### src/rtl/pipeline_ctrl.sv
// Hazard/stall controller for a five-stage pipeline: memory-wait FSM, branch flush,
// load-use bubble insertion, sticky error flags and saturating performance counters.
module pipeline_ctrl #(
   parameter int CNT_W       = 32,
   parameter int MEM_TIMEOUT = 16
) (
   input  logic             clk,
   input  logic             clr,
   input  logic             i_mem_hazard,
   input  logic             i_branch_taken,
   input  logic             i_dmem_req,
   input  logic             i_dmem_ack,
   output logic             o_if_stall,
   output logic             o_id_stall,
   output logic             o_ex_stall,
   output logic             o_me_stall,
   output logic             o_id_clr,
   output logic             o_ex_clr,
   output logic             o_pc_redirect,
   output logic             o_mem_timeout,
   output logic             o_lu_err,
   output logic [CNT_W-1:0] o_stall_cnt,
   output logic [CNT_W-1:0] o_flush_cnt
);

   localparam logic [0:0] S_RUN      = 1'b0;
   localparam logic [0:0] S_MEM_WAIT = 1'b1;

   localparam int WAIT_W = $clog2(MEM_TIMEOUT + 1);

   // Handshake: i_dmem_req is a request qualified by i_dmem_ack; the access
   // completes on the first cycle where both are high (possibly the same cycle).

   logic [0:0]        state;
   logic [0:0]        state_nxt;
   logic [WAIT_W-1:0] wait_cnt;
   logic              lu_prev;

   logic              if_stall;
   logic              id_stall;
   logic              ex_stall;
   logic              me_stall;
   logic              id_clr;
   logic              ex_clr;
   logic              pc_redirect;
   logic              flush_evt;
   logic              lu_stall;
   logic              any_stall;

   always_comb begin
      if_stall    = 1'b0;
      id_stall    = 1'b0;
      ex_stall    = 1'b0;
      me_stall    = 1'b0;
      id_clr      = 1'b0;
      ex_clr      = 1'b0;
      pc_redirect = 1'b0;
      flush_evt   = 1'b0;
      lu_stall    = 1'b0;
      state_nxt   = state;
      if (!clr) begin
         case (state)
            S_RUN: begin
               if (i_dmem_req && !i_dmem_ack) begin
                  if_stall  = 1'b1;
                  id_stall  = 1'b1;
                  ex_stall  = 1'b1;
                  me_stall  = 1'b1;
                  state_nxt = S_MEM_WAIT;
               end else if (i_branch_taken) begin
                  pc_redirect = 1'b1;
                  id_clr      = 1'b1;
                  ex_clr      = 1'b1;
                  flush_evt   = 1'b1;
               end else if (i_mem_hazard) begin
                  // Hold IF/ID, bubble into EX; ME keeps flowing.
                  if_stall = 1'b1;
                  id_stall = 1'b1;
                  ex_clr   = 1'b1;
                  lu_stall = 1'b1;
               end
            end
            S_MEM_WAIT: begin
               // Branch and hazard inputs are held upstream and re-seen in S_RUN.
               if_stall = ~i_dmem_ack;
               id_stall = ~i_dmem_ack;
               ex_stall = ~i_dmem_ack;
               me_stall = ~i_dmem_ack;
               if (i_dmem_ack) state_nxt = S_RUN;
            end
            default: state_nxt = S_RUN;
         endcase
      end
   end

   assign any_stall = if_stall | id_stall | ex_stall | me_stall;

   always_ff @(posedge clk) begin
      if (clr) begin
         state         <= S_RUN;
         wait_cnt      <= '0;
         lu_prev       <= 1'b0;
         o_mem_timeout <= 1'b0;
         o_lu_err      <= 1'b0;
         o_stall_cnt   <= '0;
         o_flush_cnt   <= '0;
      end else begin
         state   <= state_nxt;
         lu_prev <= lu_stall;

         if (state == S_RUN && state_nxt == S_MEM_WAIT) begin
            wait_cnt <= '0;
         end else if (state == S_MEM_WAIT && wait_cnt != WAIT_W'(MEM_TIMEOUT)) begin
            wait_cnt <= wait_cnt + WAIT_W'(1);
         end

         // Flag rises on the edge where the wait counter reaches MEM_TIMEOUT.
         if (state == S_MEM_WAIT && wait_cnt >= WAIT_W'(MEM_TIMEOUT - 1)) begin
            o_mem_timeout <= 1'b1;
         end

         if (state == S_RUN && i_mem_hazard && lu_prev) begin
            o_lu_err <= 1'b1;
         end

         if (any_stall && o_stall_cnt != {CNT_W{1'b1}}) begin
            o_stall_cnt <= o_stall_cnt + CNT_W'(1);
         end

         if (flush_evt && o_flush_cnt != {CNT_W{1'b1}}) begin
            o_flush_cnt <= o_flush_cnt + CNT_W'(1);
         end
      end
   end

   assign o_if_stall    = if_stall;
   assign o_id_stall    = id_stall;
   assign o_ex_stall    = ex_stall;
   assign o_me_stall    = me_stall;
   assign o_id_clr      = id_clr;
   assign o_ex_clr      = ex_clr;
   assign o_pc_redirect = pc_redirect;

endmodule

### config.mk
export PLATFORM = ihp-sg13g2
export DESIGN_NAME = pipeline_ctrl
export DESIGN_NICKNAME = d
export VERILOG_FILES = /design/src/rtl/pipeline_ctrl.sv
export SDC_FILE = /design/constraint.sdc
export NUM_CORES = 1
export LEC_CHECK = 0
export ABC_AREA = 0
export BUFFER_PORTS_ARGS = -buffer_cell sg13g2_buf_2
export CAP_MARGIN = 20
export CORE_ASPECT_RATIO = 0.8
export CORE_MARGIN = 25
export CORE_UTILIZATION = 30
export CTS_CLUSTER_DIAMETER = 40
export CTS_CLUSTER_SIZE = 7
export DETAILED_ROUTE_END_ITERATION = 8
export RECOVER_POWER = 25
export SYNTH_ARGS = -nofsm -noshare
export SYNTH_HDL_FRONTEND = slang
export SYNTH_SLANG_ARGS = --single-unit
export TNS_END_PERCENT = 20
### constraint.sdc
create_clock -name clk -period 3.2 [get_ports clk]
set_clock_uncertainty 0.05 [all_clocks]
set_input_delay 0.64 -clock clk [delete_from_list [all_inputs] [get_ports clk]]
set_output_delay 0.64 -clock clk [all_outputs]
set_load 0.02 [all_outputs]
==> flow_summary_export.csv, run 1 <==
group,metric,value,unit
timing,setup_viol,0,
power_and_ir_drop,switching_share,0.158,
routing,metal3_length,7.20,mm
setup_path,arrival,1620,ps
run,cap_violations,0,
hold_path,hp-class,"flip-flop to flip-flop",
floorplan,dieWidth,229,um
power_and_ir_drop,p_seq_frac,0.522,
yosys,synth_largest_area_cell,"dfrbpq_1",
global_routing,grt_max_degree,17,
clocking,cts_root_buf,"buf_8",
setup_path,worstPathMaxFanout,8,
status,status,"finished with violations",
global_routing,overflow,0,
routing,num_vias,3775,
clocking,clock_sinks,73,
routing,first_iter_violations,166,
setup_path,cp_num_buf_inv,4,
finish,stdcell_count,643,
finish,antenna_cells,0,
clocking,ctsResizeCount,0,
timing,max_freq,432,MHz
setup_path,start_kind,"input pin",
timing,holdWs,238,ps
timing,slew_headroom,0.774,
routing,routed_wirelength,16.3,mm
routing,antenna_left,0,
finish,postLayoutCoreUtil,0.382,
floorplan,dieArea,44100,um^2
clocking,cts_max_level,4,
clocking,clock_path_buffers,2,
timing,drv_fanout,1,
yosys,yosys-top-cells-area,"dfrbpq_1 47%, mux2_1 5.0%, a21oi_1 4.3%, nor2_1 3.9%, o21ai_1 3.4%",
yosys,yosysSeqAreaShare,0.468,
finish,nets,644,
power_and_ir_drop,power_density,252,nW/um^2
routing,drt_first_pass_iters,4,
finish,area_growth,24.1,%
routing,routedWlPerCell,25.3,um
power_and_ir_drop,combPwrFrac,0.026,
yosys,ys_seq_elements,73,
power_and_ir_drop,p_int,2.01,mW
floorplan,floorplan.initialDensity,0.308,
timing,fin_setup_tns,0,ps
timing,final_max_slew_viol_count,0,
timing,finalCriticalPeriod,2310,ps
finish,drive_gt1_frac,0.124,
yosys,yosys_most_used_dff,"dfrbpq_1",
global_routing,grt_pass1_vias,3875,
status,failed_checks,"max-fanout violations",
finish,nFillCells,1580,
setup_path,critPathSlowestCell,"a22oi_1",
setup_path,max_stage_delay,210,ps
clocking,cts_setup_buffers,0,
timing,setup_slack,885,ps
placed_design,dpl_worst_slack,880,ps
clocking,numCtsBuffers,17,
finish,final-seq-area,3580,um^2
clocking,cts_hold_buf,0,
global_routing,grt_first_pass_wirelength,25.7,mm
yosys,synth_cell_types,34,
setup_path,cp-end-kind,"output pin",
power_and_ir_drop,leakage,1000,nW
clocking,cts_tree,"done",
setup_path,crit_chain,"buf_2 -> or2_1 -> a22oi_1 -> buf_1 -> or2_1 -> inv_1 -> buf_2",
global_routing,antenna_found_initial,0,
floorplan,nWellTaps,0,
setup_path,crit_family,"buffers and inverters",
routing,wl_metal2,8.89,mm
clocking,clk_latency,300,ps
timing,hold_viol,0,
power_and_ir_drop,max-vdd-ir-drop,3.79,mV
finish,multi_input_area,3590,um^2
power_and_ir_drop,p_total,2.39,mW
power_and_ir_drop,power.share.clock,0.452,
timing,tightest_slew,567,ps
routing,metal4_length,190,um
routing,viasPerCell,5.87,
placed_design,numPortBuffers,78,
placed_design,hpwlAfterDp,12.8,mm
clocking,path_clk_slew,30,ps
yosys,synthTopCellsByCount,"73 x dfrbpq_1, 41 x nor2_1, 36 x a21oi_1, 32 x inv_1, 29 x o21ai_1",
floorplan,ios,79,
yosys,synth_area,7650,um^2
power_and_ir_drop,switchingPower,0.377,mW
floorplan,fp.dieH,193,um
global_routing,grt.total_usage,0.0512,
placed_design,finalWeightedCongestion,0.498,
yosys,yosysMostFrequentCell,"dfrbpq_1",
yosys,syn_area_per_cell,16.0,um^2
floorplan,placementRows,37,
finish,fin_area,9490,um^2
floorplan,core_area,24800,um^2
yosys,yosysWarnings,1,
routing,drc,0,
placed_design,placed_area,8750,um^2
setup_path,worst-setup-path-type,"input pin to output pin",
yosys,synth_top_area_frac,0.468,
placed_design,dpl.cell_count,619,
timing,rsz0062_at_grt,"false",
setup_path,required,2510,ps
yosys,netlist_instances,479,
timing,min_period_over_period,0.723,
## final cells by class
cell class,count,area share
Multi-Input combinational cell,339,0.378
Sequential cell,73,0.377
Timing Repair Buffer,102,0.0877
Clock buffer,17,0.0790
Tie cell,73,0.0558
Inverter,32,0.0184
Clock inverter,7,0.00401
## state kept, by name (all words and copies together), names as in the netlist
register,cells
o_flush_cnt,32
o_stall_cnt,32
lu_prev,1
state,1
o_mem_timeout,1
o_lu_err,1
wait_cnt,5
## worst reg2reg max path: cells and delay by family (launching register included)
kind	cells	stage delay [ps]
compound gates	2	180
buf+inv	2	410
flops	1	260
simple gates	3	1080
## routing by layer
layer,part of all wire,vias up,global-route usage
Metal5,0,-,0
Metal4,0.012,0,0
Metal3,0.44,51,0.0818
Metal2,0.55,1716,0.128
Metal1,-,2008,-
## power by group through the flow
stage          Sequential (mW)  Combinational, mW  Clock, mW
2_1_floorplan             1.26             0.0400          0
4_1_cts                   1.25             0.0614       1.10
6_report                  1.25             0.0617       1.08
3_5_place_dp              1.26             0.0613          0
3_3_place_gp              1.26             0.0597          0
5_1_grt                   1.25             0.0697       1.15
## cell usage in the layout (no fill, tap or decap), drive strengths merged, types with 8 or more instances in the layout
| cell | n |
|---|---|
| a21oi | 36 |
| and3 | 12 |
| and4 | 15 |
| buf | 119 |
| dfrbpq | 73 |
| inv | 39 |
| mux2 | 21 |
| nand2 | 26 |
| nand3 | 22 |
| nand3b | 8 |
| nand4 | 18 |
| nor2 | 41 |
| nor2b | 18 |
| nor3 | 31 |
| nor4 | 8 |
| o21ai | 29 |
| or3 | 17 |
| or4 | 10 |
| tiehi | 73 |
## kinds of logic after synthesis
kind of cell              count (synthesis)  synth area share
DFF                                      73             0.468
xor gates and xnor gates                  5           0.00949
other                                     1          0.000949
and+or+nand+nor                         239             0.318
AOI/OAI and AO/OA                        74            0.0923
muxes                                    21            0.0498
buffers and inverters                    66            0.0619
## worst paths after layout
| check | startpoint | endpoint | slack, ps | cells after the start |
|---|---|---|---|---|
| hold reg to reg | o_mem_timeout | o_mem_timeout | 240 | 2 |
| hold / removal | o_mem_timeout | o_mem_timeout | 240 | 2 |
| setup reg to reg | o_flush_cnt[21] | o_flush_cnt[3] | 1080 | 7 |
| setup / recovery | i_dmem_req | o_if_stall | 890 | 7 |
Note: power is estimated with default switching activity, not from simulation.
==> inputs of run 2 (changes only) <==
==> constraint.sdc (replaced) <==
create_clock -name clk -period 2.2 [get_ports clk]
set_clock_uncertainty 0.05 [all_clocks]
set_input_delay 0.44 -clock clk [delete_from_list [all_inputs] [get_ports clk]]
set_output_delay 0.44 -clock clk [all_outputs]
set_load 0.02 [all_outputs]
==> run 2 against run 1 <==
The flow still finishes with violations (max-fanout violations). Setup slack got worse by 580 ps. Total power is 45% higher. Sequential cell count unchanged. Final cell count increased by 1.4%. Sequential power up 46%. Largest power group unchanged. Hold slack better by 2.8 ps. Clock-buffer cell count unchanged. Global-route usage fell by 0.078 points. Sequential share of layout area decreased by 0.25 points. Via count down 1.6%.
==> flow_summary_export.csv, run 2 (synthesis gave the netlist of run 1 again) <==
group,metric,value,unit
power_and_ir_drop,p_int,2.93,mW
power_and_ir_drop,max-vdd-ir-drop,4.31,mV
setup_path,r2r_end,"o_stall_cnt[30]",
routing,drt_first_pass_iters,4,
finish,drive_gt1_frac,0.121,
floorplan,placementRows,37,
power_and_ir_drop,leakage,991,nW
finish,layout_common_cells,"73 x dfrbpq_1, 73 x tiehi, 61 x buf_1, 50 x buf_2, 41 x nor2_1",
timing,setup_viol,0,
routing,wl_metal2,8.61,mm
finish,antenna_cells,0,
placed_design,finalWeightedCongestion,0.502,
setup_path,start_kind,"input pin",
routing,num_vias,3716,
hold_path,hp-class,"flip-flop to flip-flop",
power_and_ir_drop,switching_share,0.155,
setup_path,reg2reg_depth,7,
finish,nFillCells,1603,
floorplan,floorplan.initialDensity,0.308,
setup_path,r2r_slack,440,ps
clocking,clk_latency,300,ps
routing,antenna_left,0,
floorplan,core_area,24800,um^2
placed_design,numPortBuffers,78,
setup_path,r2r-start,"o_stall_cnt[0]",
timing,slew_headroom,0.850,
global_routing,grt_max_degree,17,
clocking,cts_hold_buf,0,
clocking,cts_max_level,4,
finish,final-seq-area,3580,um^2
timing,max_freq,529,MHz
timing,finalCriticalPeriod,1890,ps
setup_path,cp-end-kind,"output pin",
clocking,path_clk_slew,30,ps
finish,stdcell_count,652,
clocking,ctsResizeCount,0,
floorplan,ios,79,
power_and_ir_drop,combPwrFrac,0.026,
global_routing,grt_pass1_vias,3810,
floorplan,nWellTaps,0,
finish,nets,653,
floorplan,dieArea,44100,um^2
routing,routed_wirelength,15.8,mm
timing,rsz0062_at_grt,"false",
setup_path,required,1710,ps
timing,drv_fanout,1,
status,failed_checks,"max-fanout violations",
global_routing,grt.total_usage,0.0505,
routing,metal3_length,7.12,mm
power_and_ir_drop,power.share.clock,0.451,
hold_path,hold_start,"o_mem_timeout",
floorplan,dieWidth,229,um
routing,routedWlPerCell,24.3,um
finish,area_growth,24.9,%
clocking,cts_setup_buffers,0,
setup_path,worst-setup-path-type,"input pin to output pin",
global_routing,antenna_found_initial,0,
placed_design,hpwlAfterDp,12.7,mm
finish,multi_input_area,3590,um^2
clocking,cts_root_buf,"buf_8",
clocking,clock_path_buffers,2,
timing,hold_viol,0,
routing,viasPerCell,5.70,
setup_path,worstPathMaxFanout,8,
placed_design,dpl.cell_count,628,
timing,tightest_slew,377,ps
finish,reg_top3,"o_flush_cnt x32, o_stall_cnt x32, wait_cnt x5",
hold_path,hold_end,"o_mem_timeout",
setup_path,arrival,1400,ps
clocking,cts_tree,"done",
timing,fin_setup_tns,0,ps
timing,min_period_over_period,0.860,
power_and_ir_drop,power_density,363,nW/um^2
power_and_ir_drop,switchingPower,0.540,mW
global_routing,grt_first_pass_wirelength,25.1,mm
global_routing,overflow,0,
run,cap_violations,0,
routing,metal4_length,98,um
floorplan,fp.dieH,193,um
power_and_ir_drop,p_seq_frac,0.523,
timing,final_max_slew_viol_count,0,
routing,drc,0,
clocking,numCtsBuffers,17,
status,status,"finished with violations",
timing,holdWs,241,ps
routing,first_iter_violations,195,
clocking,clock_sinks,73,
hold_path,hold_depth,2,
[run 2: cell count changes in the layout (fill, tap and decap cells not counted)]
cell	before	now
buf_1	51	61
buf_2	51	50
[run 2: power groups by stage]
stage | sequential, mW | clock (mW) | combinational, mW
6_report | 1.82 | 1.57 | 0.0908
5_1_grt | 1.82 | 1.66 | 0.104
4_1_cts | 1.82 | 1.60 | 0.0909
3_5_place_dp | 1.83 | 0 | 0.0906
3_3_place_gp | 1.83 | 0 | 0.0889
2_1_floorplan | 1.83 | 0 | 0.0582
[run 2: stage by stage]
| step | setup WS (ps) | util | power, mW | instance area [um^2] |
|---|---|---|---|---|
| final | 308 | 0.385 | 3.47 | 9550 |
| after global routing | 218 | 0.385 | 3.58 | 9550 |
| after CTS | 343 | 0.387 | 3.51 | 9610 |
| after detailed placement | 347 | 0.355 | 1.92 | 8820 |
| after global placement | 391 | 0.355 | 1.92 | 8820 |
| after floorplan | 516 | - | 1.89 | 8170 |
[run 2: worst max-delay path: stages]
cell	delay, ps
buf_1	130
or4_1	310
inv_1	110
buf_1	160
buf_1	140
buf_2	120
[run 2: worst max path at each step]
stage	slack, ps	startpoint	endpoint
final	310	clr	o_id_clr
after global routing	220	clr	o_id_clr
after CTS	340	clr	o_id_clr
after detailed placement	350	i_branch_taken	o_id_clr
after global placement	390	i_branch_taken	o_id_clr
after floorplan	520	i_mem_hazard	o_if_stall
[run 2: layout make-up]
type / instances / share of cell area
Sequential cell: 73 / 0.374
Clock buffer: 17 / 0.0784
Clock inverter: 7 / 0.00399
Multi-Input combinational cell: 339 / 0.376
Timing Repair Buffer: 111 / 0.0938
Tie cell: 73 / 0.0555
Inverter: 32 / 0.0182
[run 2: per-layer routing]
metal	global-route usage	share of wire
Metal2	0.125	0.54
Metal3	0.0818	0.45
Metal4	0	0.0062
Metal5	0	0
==> inputs of run 3 (changes only) <==
--- a/config.mk
+++ b/config.mk
@@ -14,6 +14,7 @@
 export CTS_CLUSTER_DIAMETER = 40
 export CTS_CLUSTER_SIZE = 7
 export DETAILED_ROUTE_END_ITERATION = 8
+export GPL_TIMING_DRIVEN = 0
 export RECOVER_POWER = 25
 export SYNTH_ARGS = -nofsm -noshare
 export SYNTH_HDL_FRONTEND = slang
==> run 3 against run 2 <==
Combinational power increased by 19%. The flow still finishes with violations (max-fanout violations). Register-to-register slack worse by 230 ps. Design area is 2.2% higher. Sequential cell count is the same. Highest routed layer is now Metal5. Clock power hardly changed. Clock-buffer cell count stayed put. Final cell count grew 3.2%. Non-clock buffer count grew 21. Sequential share of layout area down 0.81 points. Via count up 2.6%. Setup slack got worse by 150 ps.
==> flow_summary_export.csv, run 3 (synthesis gave the netlist of run 1 again) <==
group,metric,value,unit
status,status,"finished with violations",
status,failed_checks,"max-fanout violations",
placed_design,dpl_worst_slack,-57.3,ps
power_and_ir_drop,combPwrFrac,0.031,
timing,rsz0062_at_grt,"false",
finish,layout_commonest_cell,"buf_1",
timing,tightest_slew,462,ps
placed_design,finalWeightedCongestion,0.497,
finish,area_growth,27.7,%
routing,routed_wirelength,17.7,mm
timing,min_period_over_period,0.928,
timing,final_max_slew_viol_count,0,
routing,routedWlPerCell,26.3,um
global_routing,grt_pass1_vias,3991,
setup_path,critPathSlowestCell,"dfrbpq_1",
routing,drt_first_pass_iters,4,
setup_path,worst-setup-path-type,"flip-flop to output pin",
timing,hold_viol,0,
global_routing,grt.total_usage,0.0556,
hold_path,hp-class,"input pin to flip-flop",
setup_path,max_stage_delay,190,ps
finish,nFillCells,1591,
routing,viasPerCell,5.67,
global_routing,grt_first_pass_wirelength,27.1,mm
finish,reg_top3,"o_flush_cnt x32, o_stall_cnt x32, wait_cnt x5",
clocking,clk_latency,310,ps
power_and_ir_drop,power_density,358,nW/um^2
run,cap_violations,0,
timing,finalCriticalPeriod,2040,ps
setup_path,crit_chain,"buf_4 -> buf_2 -> nor2b_2 -> a22oi_1 -> buf_2 -> buf_2 -> or2_2 -> inv_1 -> buf_1 -> buf_2",
setup_path,required,1710,ps
power_and_ir_drop,switching_share,0.160,
placed_design,placed_area,9020,um^2
floorplan,placementRows,37,
routing,drc,0,
finish,layout_common_cells,"75 x buf_1, 73 x dfrbpq_1, 73 x tiehi, 53 x buf_2, 41 x nor2_1",
timing,max_freq,490,MHz
clocking,cts_hold_buf,0,
timing,slew_headroom,0.816,
setup_path,worstPathMaxFanout,8,
timing,fin_setup_tns,0,ps
routing,antenna_left,0,
setup_path,crit_family,"buffers and inverters",
setup_path,cp-end-kind,"output pin",
finish,nets,674,
routing,first_iter_violations,199,
floorplan,dieWidth,229,um
power_and_ir_drop,power.share.clock,0.450,
power_and_ir_drop,leakage,983,nW
setup_path,arrival,1550,ps
clocking,clock_sinks,73,
setup_path,cp_num_buf_inv,7,
placed_design,hpwlAfterDp,14.1,mm
timing,setup_viol,0,
clocking,clock_path_buffers,2,
timing,setup_slack,157,ps
clocking,numCtsBuffers,17,
clocking,path_clk_slew,30,ps
power_and_ir_drop,p_int,2.94,mW
finish,drive_gt1_frac,0.131,
power_and_ir_drop,switchingPower,0.558,mW
floorplan,core_area,24800,um^2
placed_design,numPortBuffers,78,
floorplan,nWellTaps,0,
setup_path,path_common_cell,"buf_2",
clocking,cts_root_buf,"buf_8",
power_and_ir_drop,max-vdd-ir-drop,3.68,mV
finish,fin_area,9770,um^2
clocking,cts_tree,"done",
global_routing,antenna_found_initial,0,
setup_path,start_kind,"flip-flop",
floorplan,floorplan.initialDensity,0.308,
power_and_ir_drop,p_seq_frac,0.519,
timing,holdWs,243,ps
floorplan,ios,79,
routing,num_vias,3814,
global_routing,grt_max_degree,17,
floorplan,fp.dieH,193,um
finish,antenna_cells,0,
clocking,cts_max_level,4,
floorplan,dieArea,44100,um^2
global_routing,overflow,0,
timing,drv_fanout,1,
==> run 3: power by group through the flow <==
stage	Clock, mW	Sequential [mW]	Combinational (mW)
floorplan	0	1.83	0.0582
global placement	0	1.83	0.0986
finish	1.57	1.82	0.108
CTS	1.61	1.82	0.108
detailed placement	0	1.83	0.107
global route	1.67	1.81	0.122
==> run 3: final timing paths <==
kind         depth (start not counted)            from              end  slack [ps]
max                                 10           state       o_if_stall         160
min                                  2  i_branch_taken          lu_prev         240
max reg2reg                         11           state  o_stall_cnt[30]         210
min reg2reg                          2        o_lu_err         o_lu_err         240
==> run 3: what timing repair did <==
item,in CTS,in global routing
endpoints found under the setup margin,2,2
setup buffers,0,2
pin swaps,1,2
resized for setup,3,1
==> run 3: layer usage <==
layer   wire (um)  share of wire  up-vias  global-route usage
Metal3       8190           0.46       40              0.0939
Metal4        232          0.013        2                   0
Metal1          -              -     2061                   -
Metal2       9260           0.52     1711               0.133
Metal5         42         0.0024        -                   0
==> run 3: cell type report <==
class                   count  area (um^2)  share of cell area
plain buffers              33          292              0.0299
clock buffers              17          749              0.0767
clock inverters             7         38.1             0.00390
inverters                  32          174              0.0178
multi-input cells         339         3600               0.368
flip-flops and latches     73         3580               0.366
tie cells                  73          530              0.0543
repair buffers             99          809              0.0829
==> run 3: through the flow <==
step	std cells	util	total power [mW]
floorplan	551	-	1.89
global route	673	0.393	3.60
finish	673	0.393	3.50
detailed placement	648	0.363	1.94
CTS	671	0.395	3.53
global placement	629	0.357	1.93
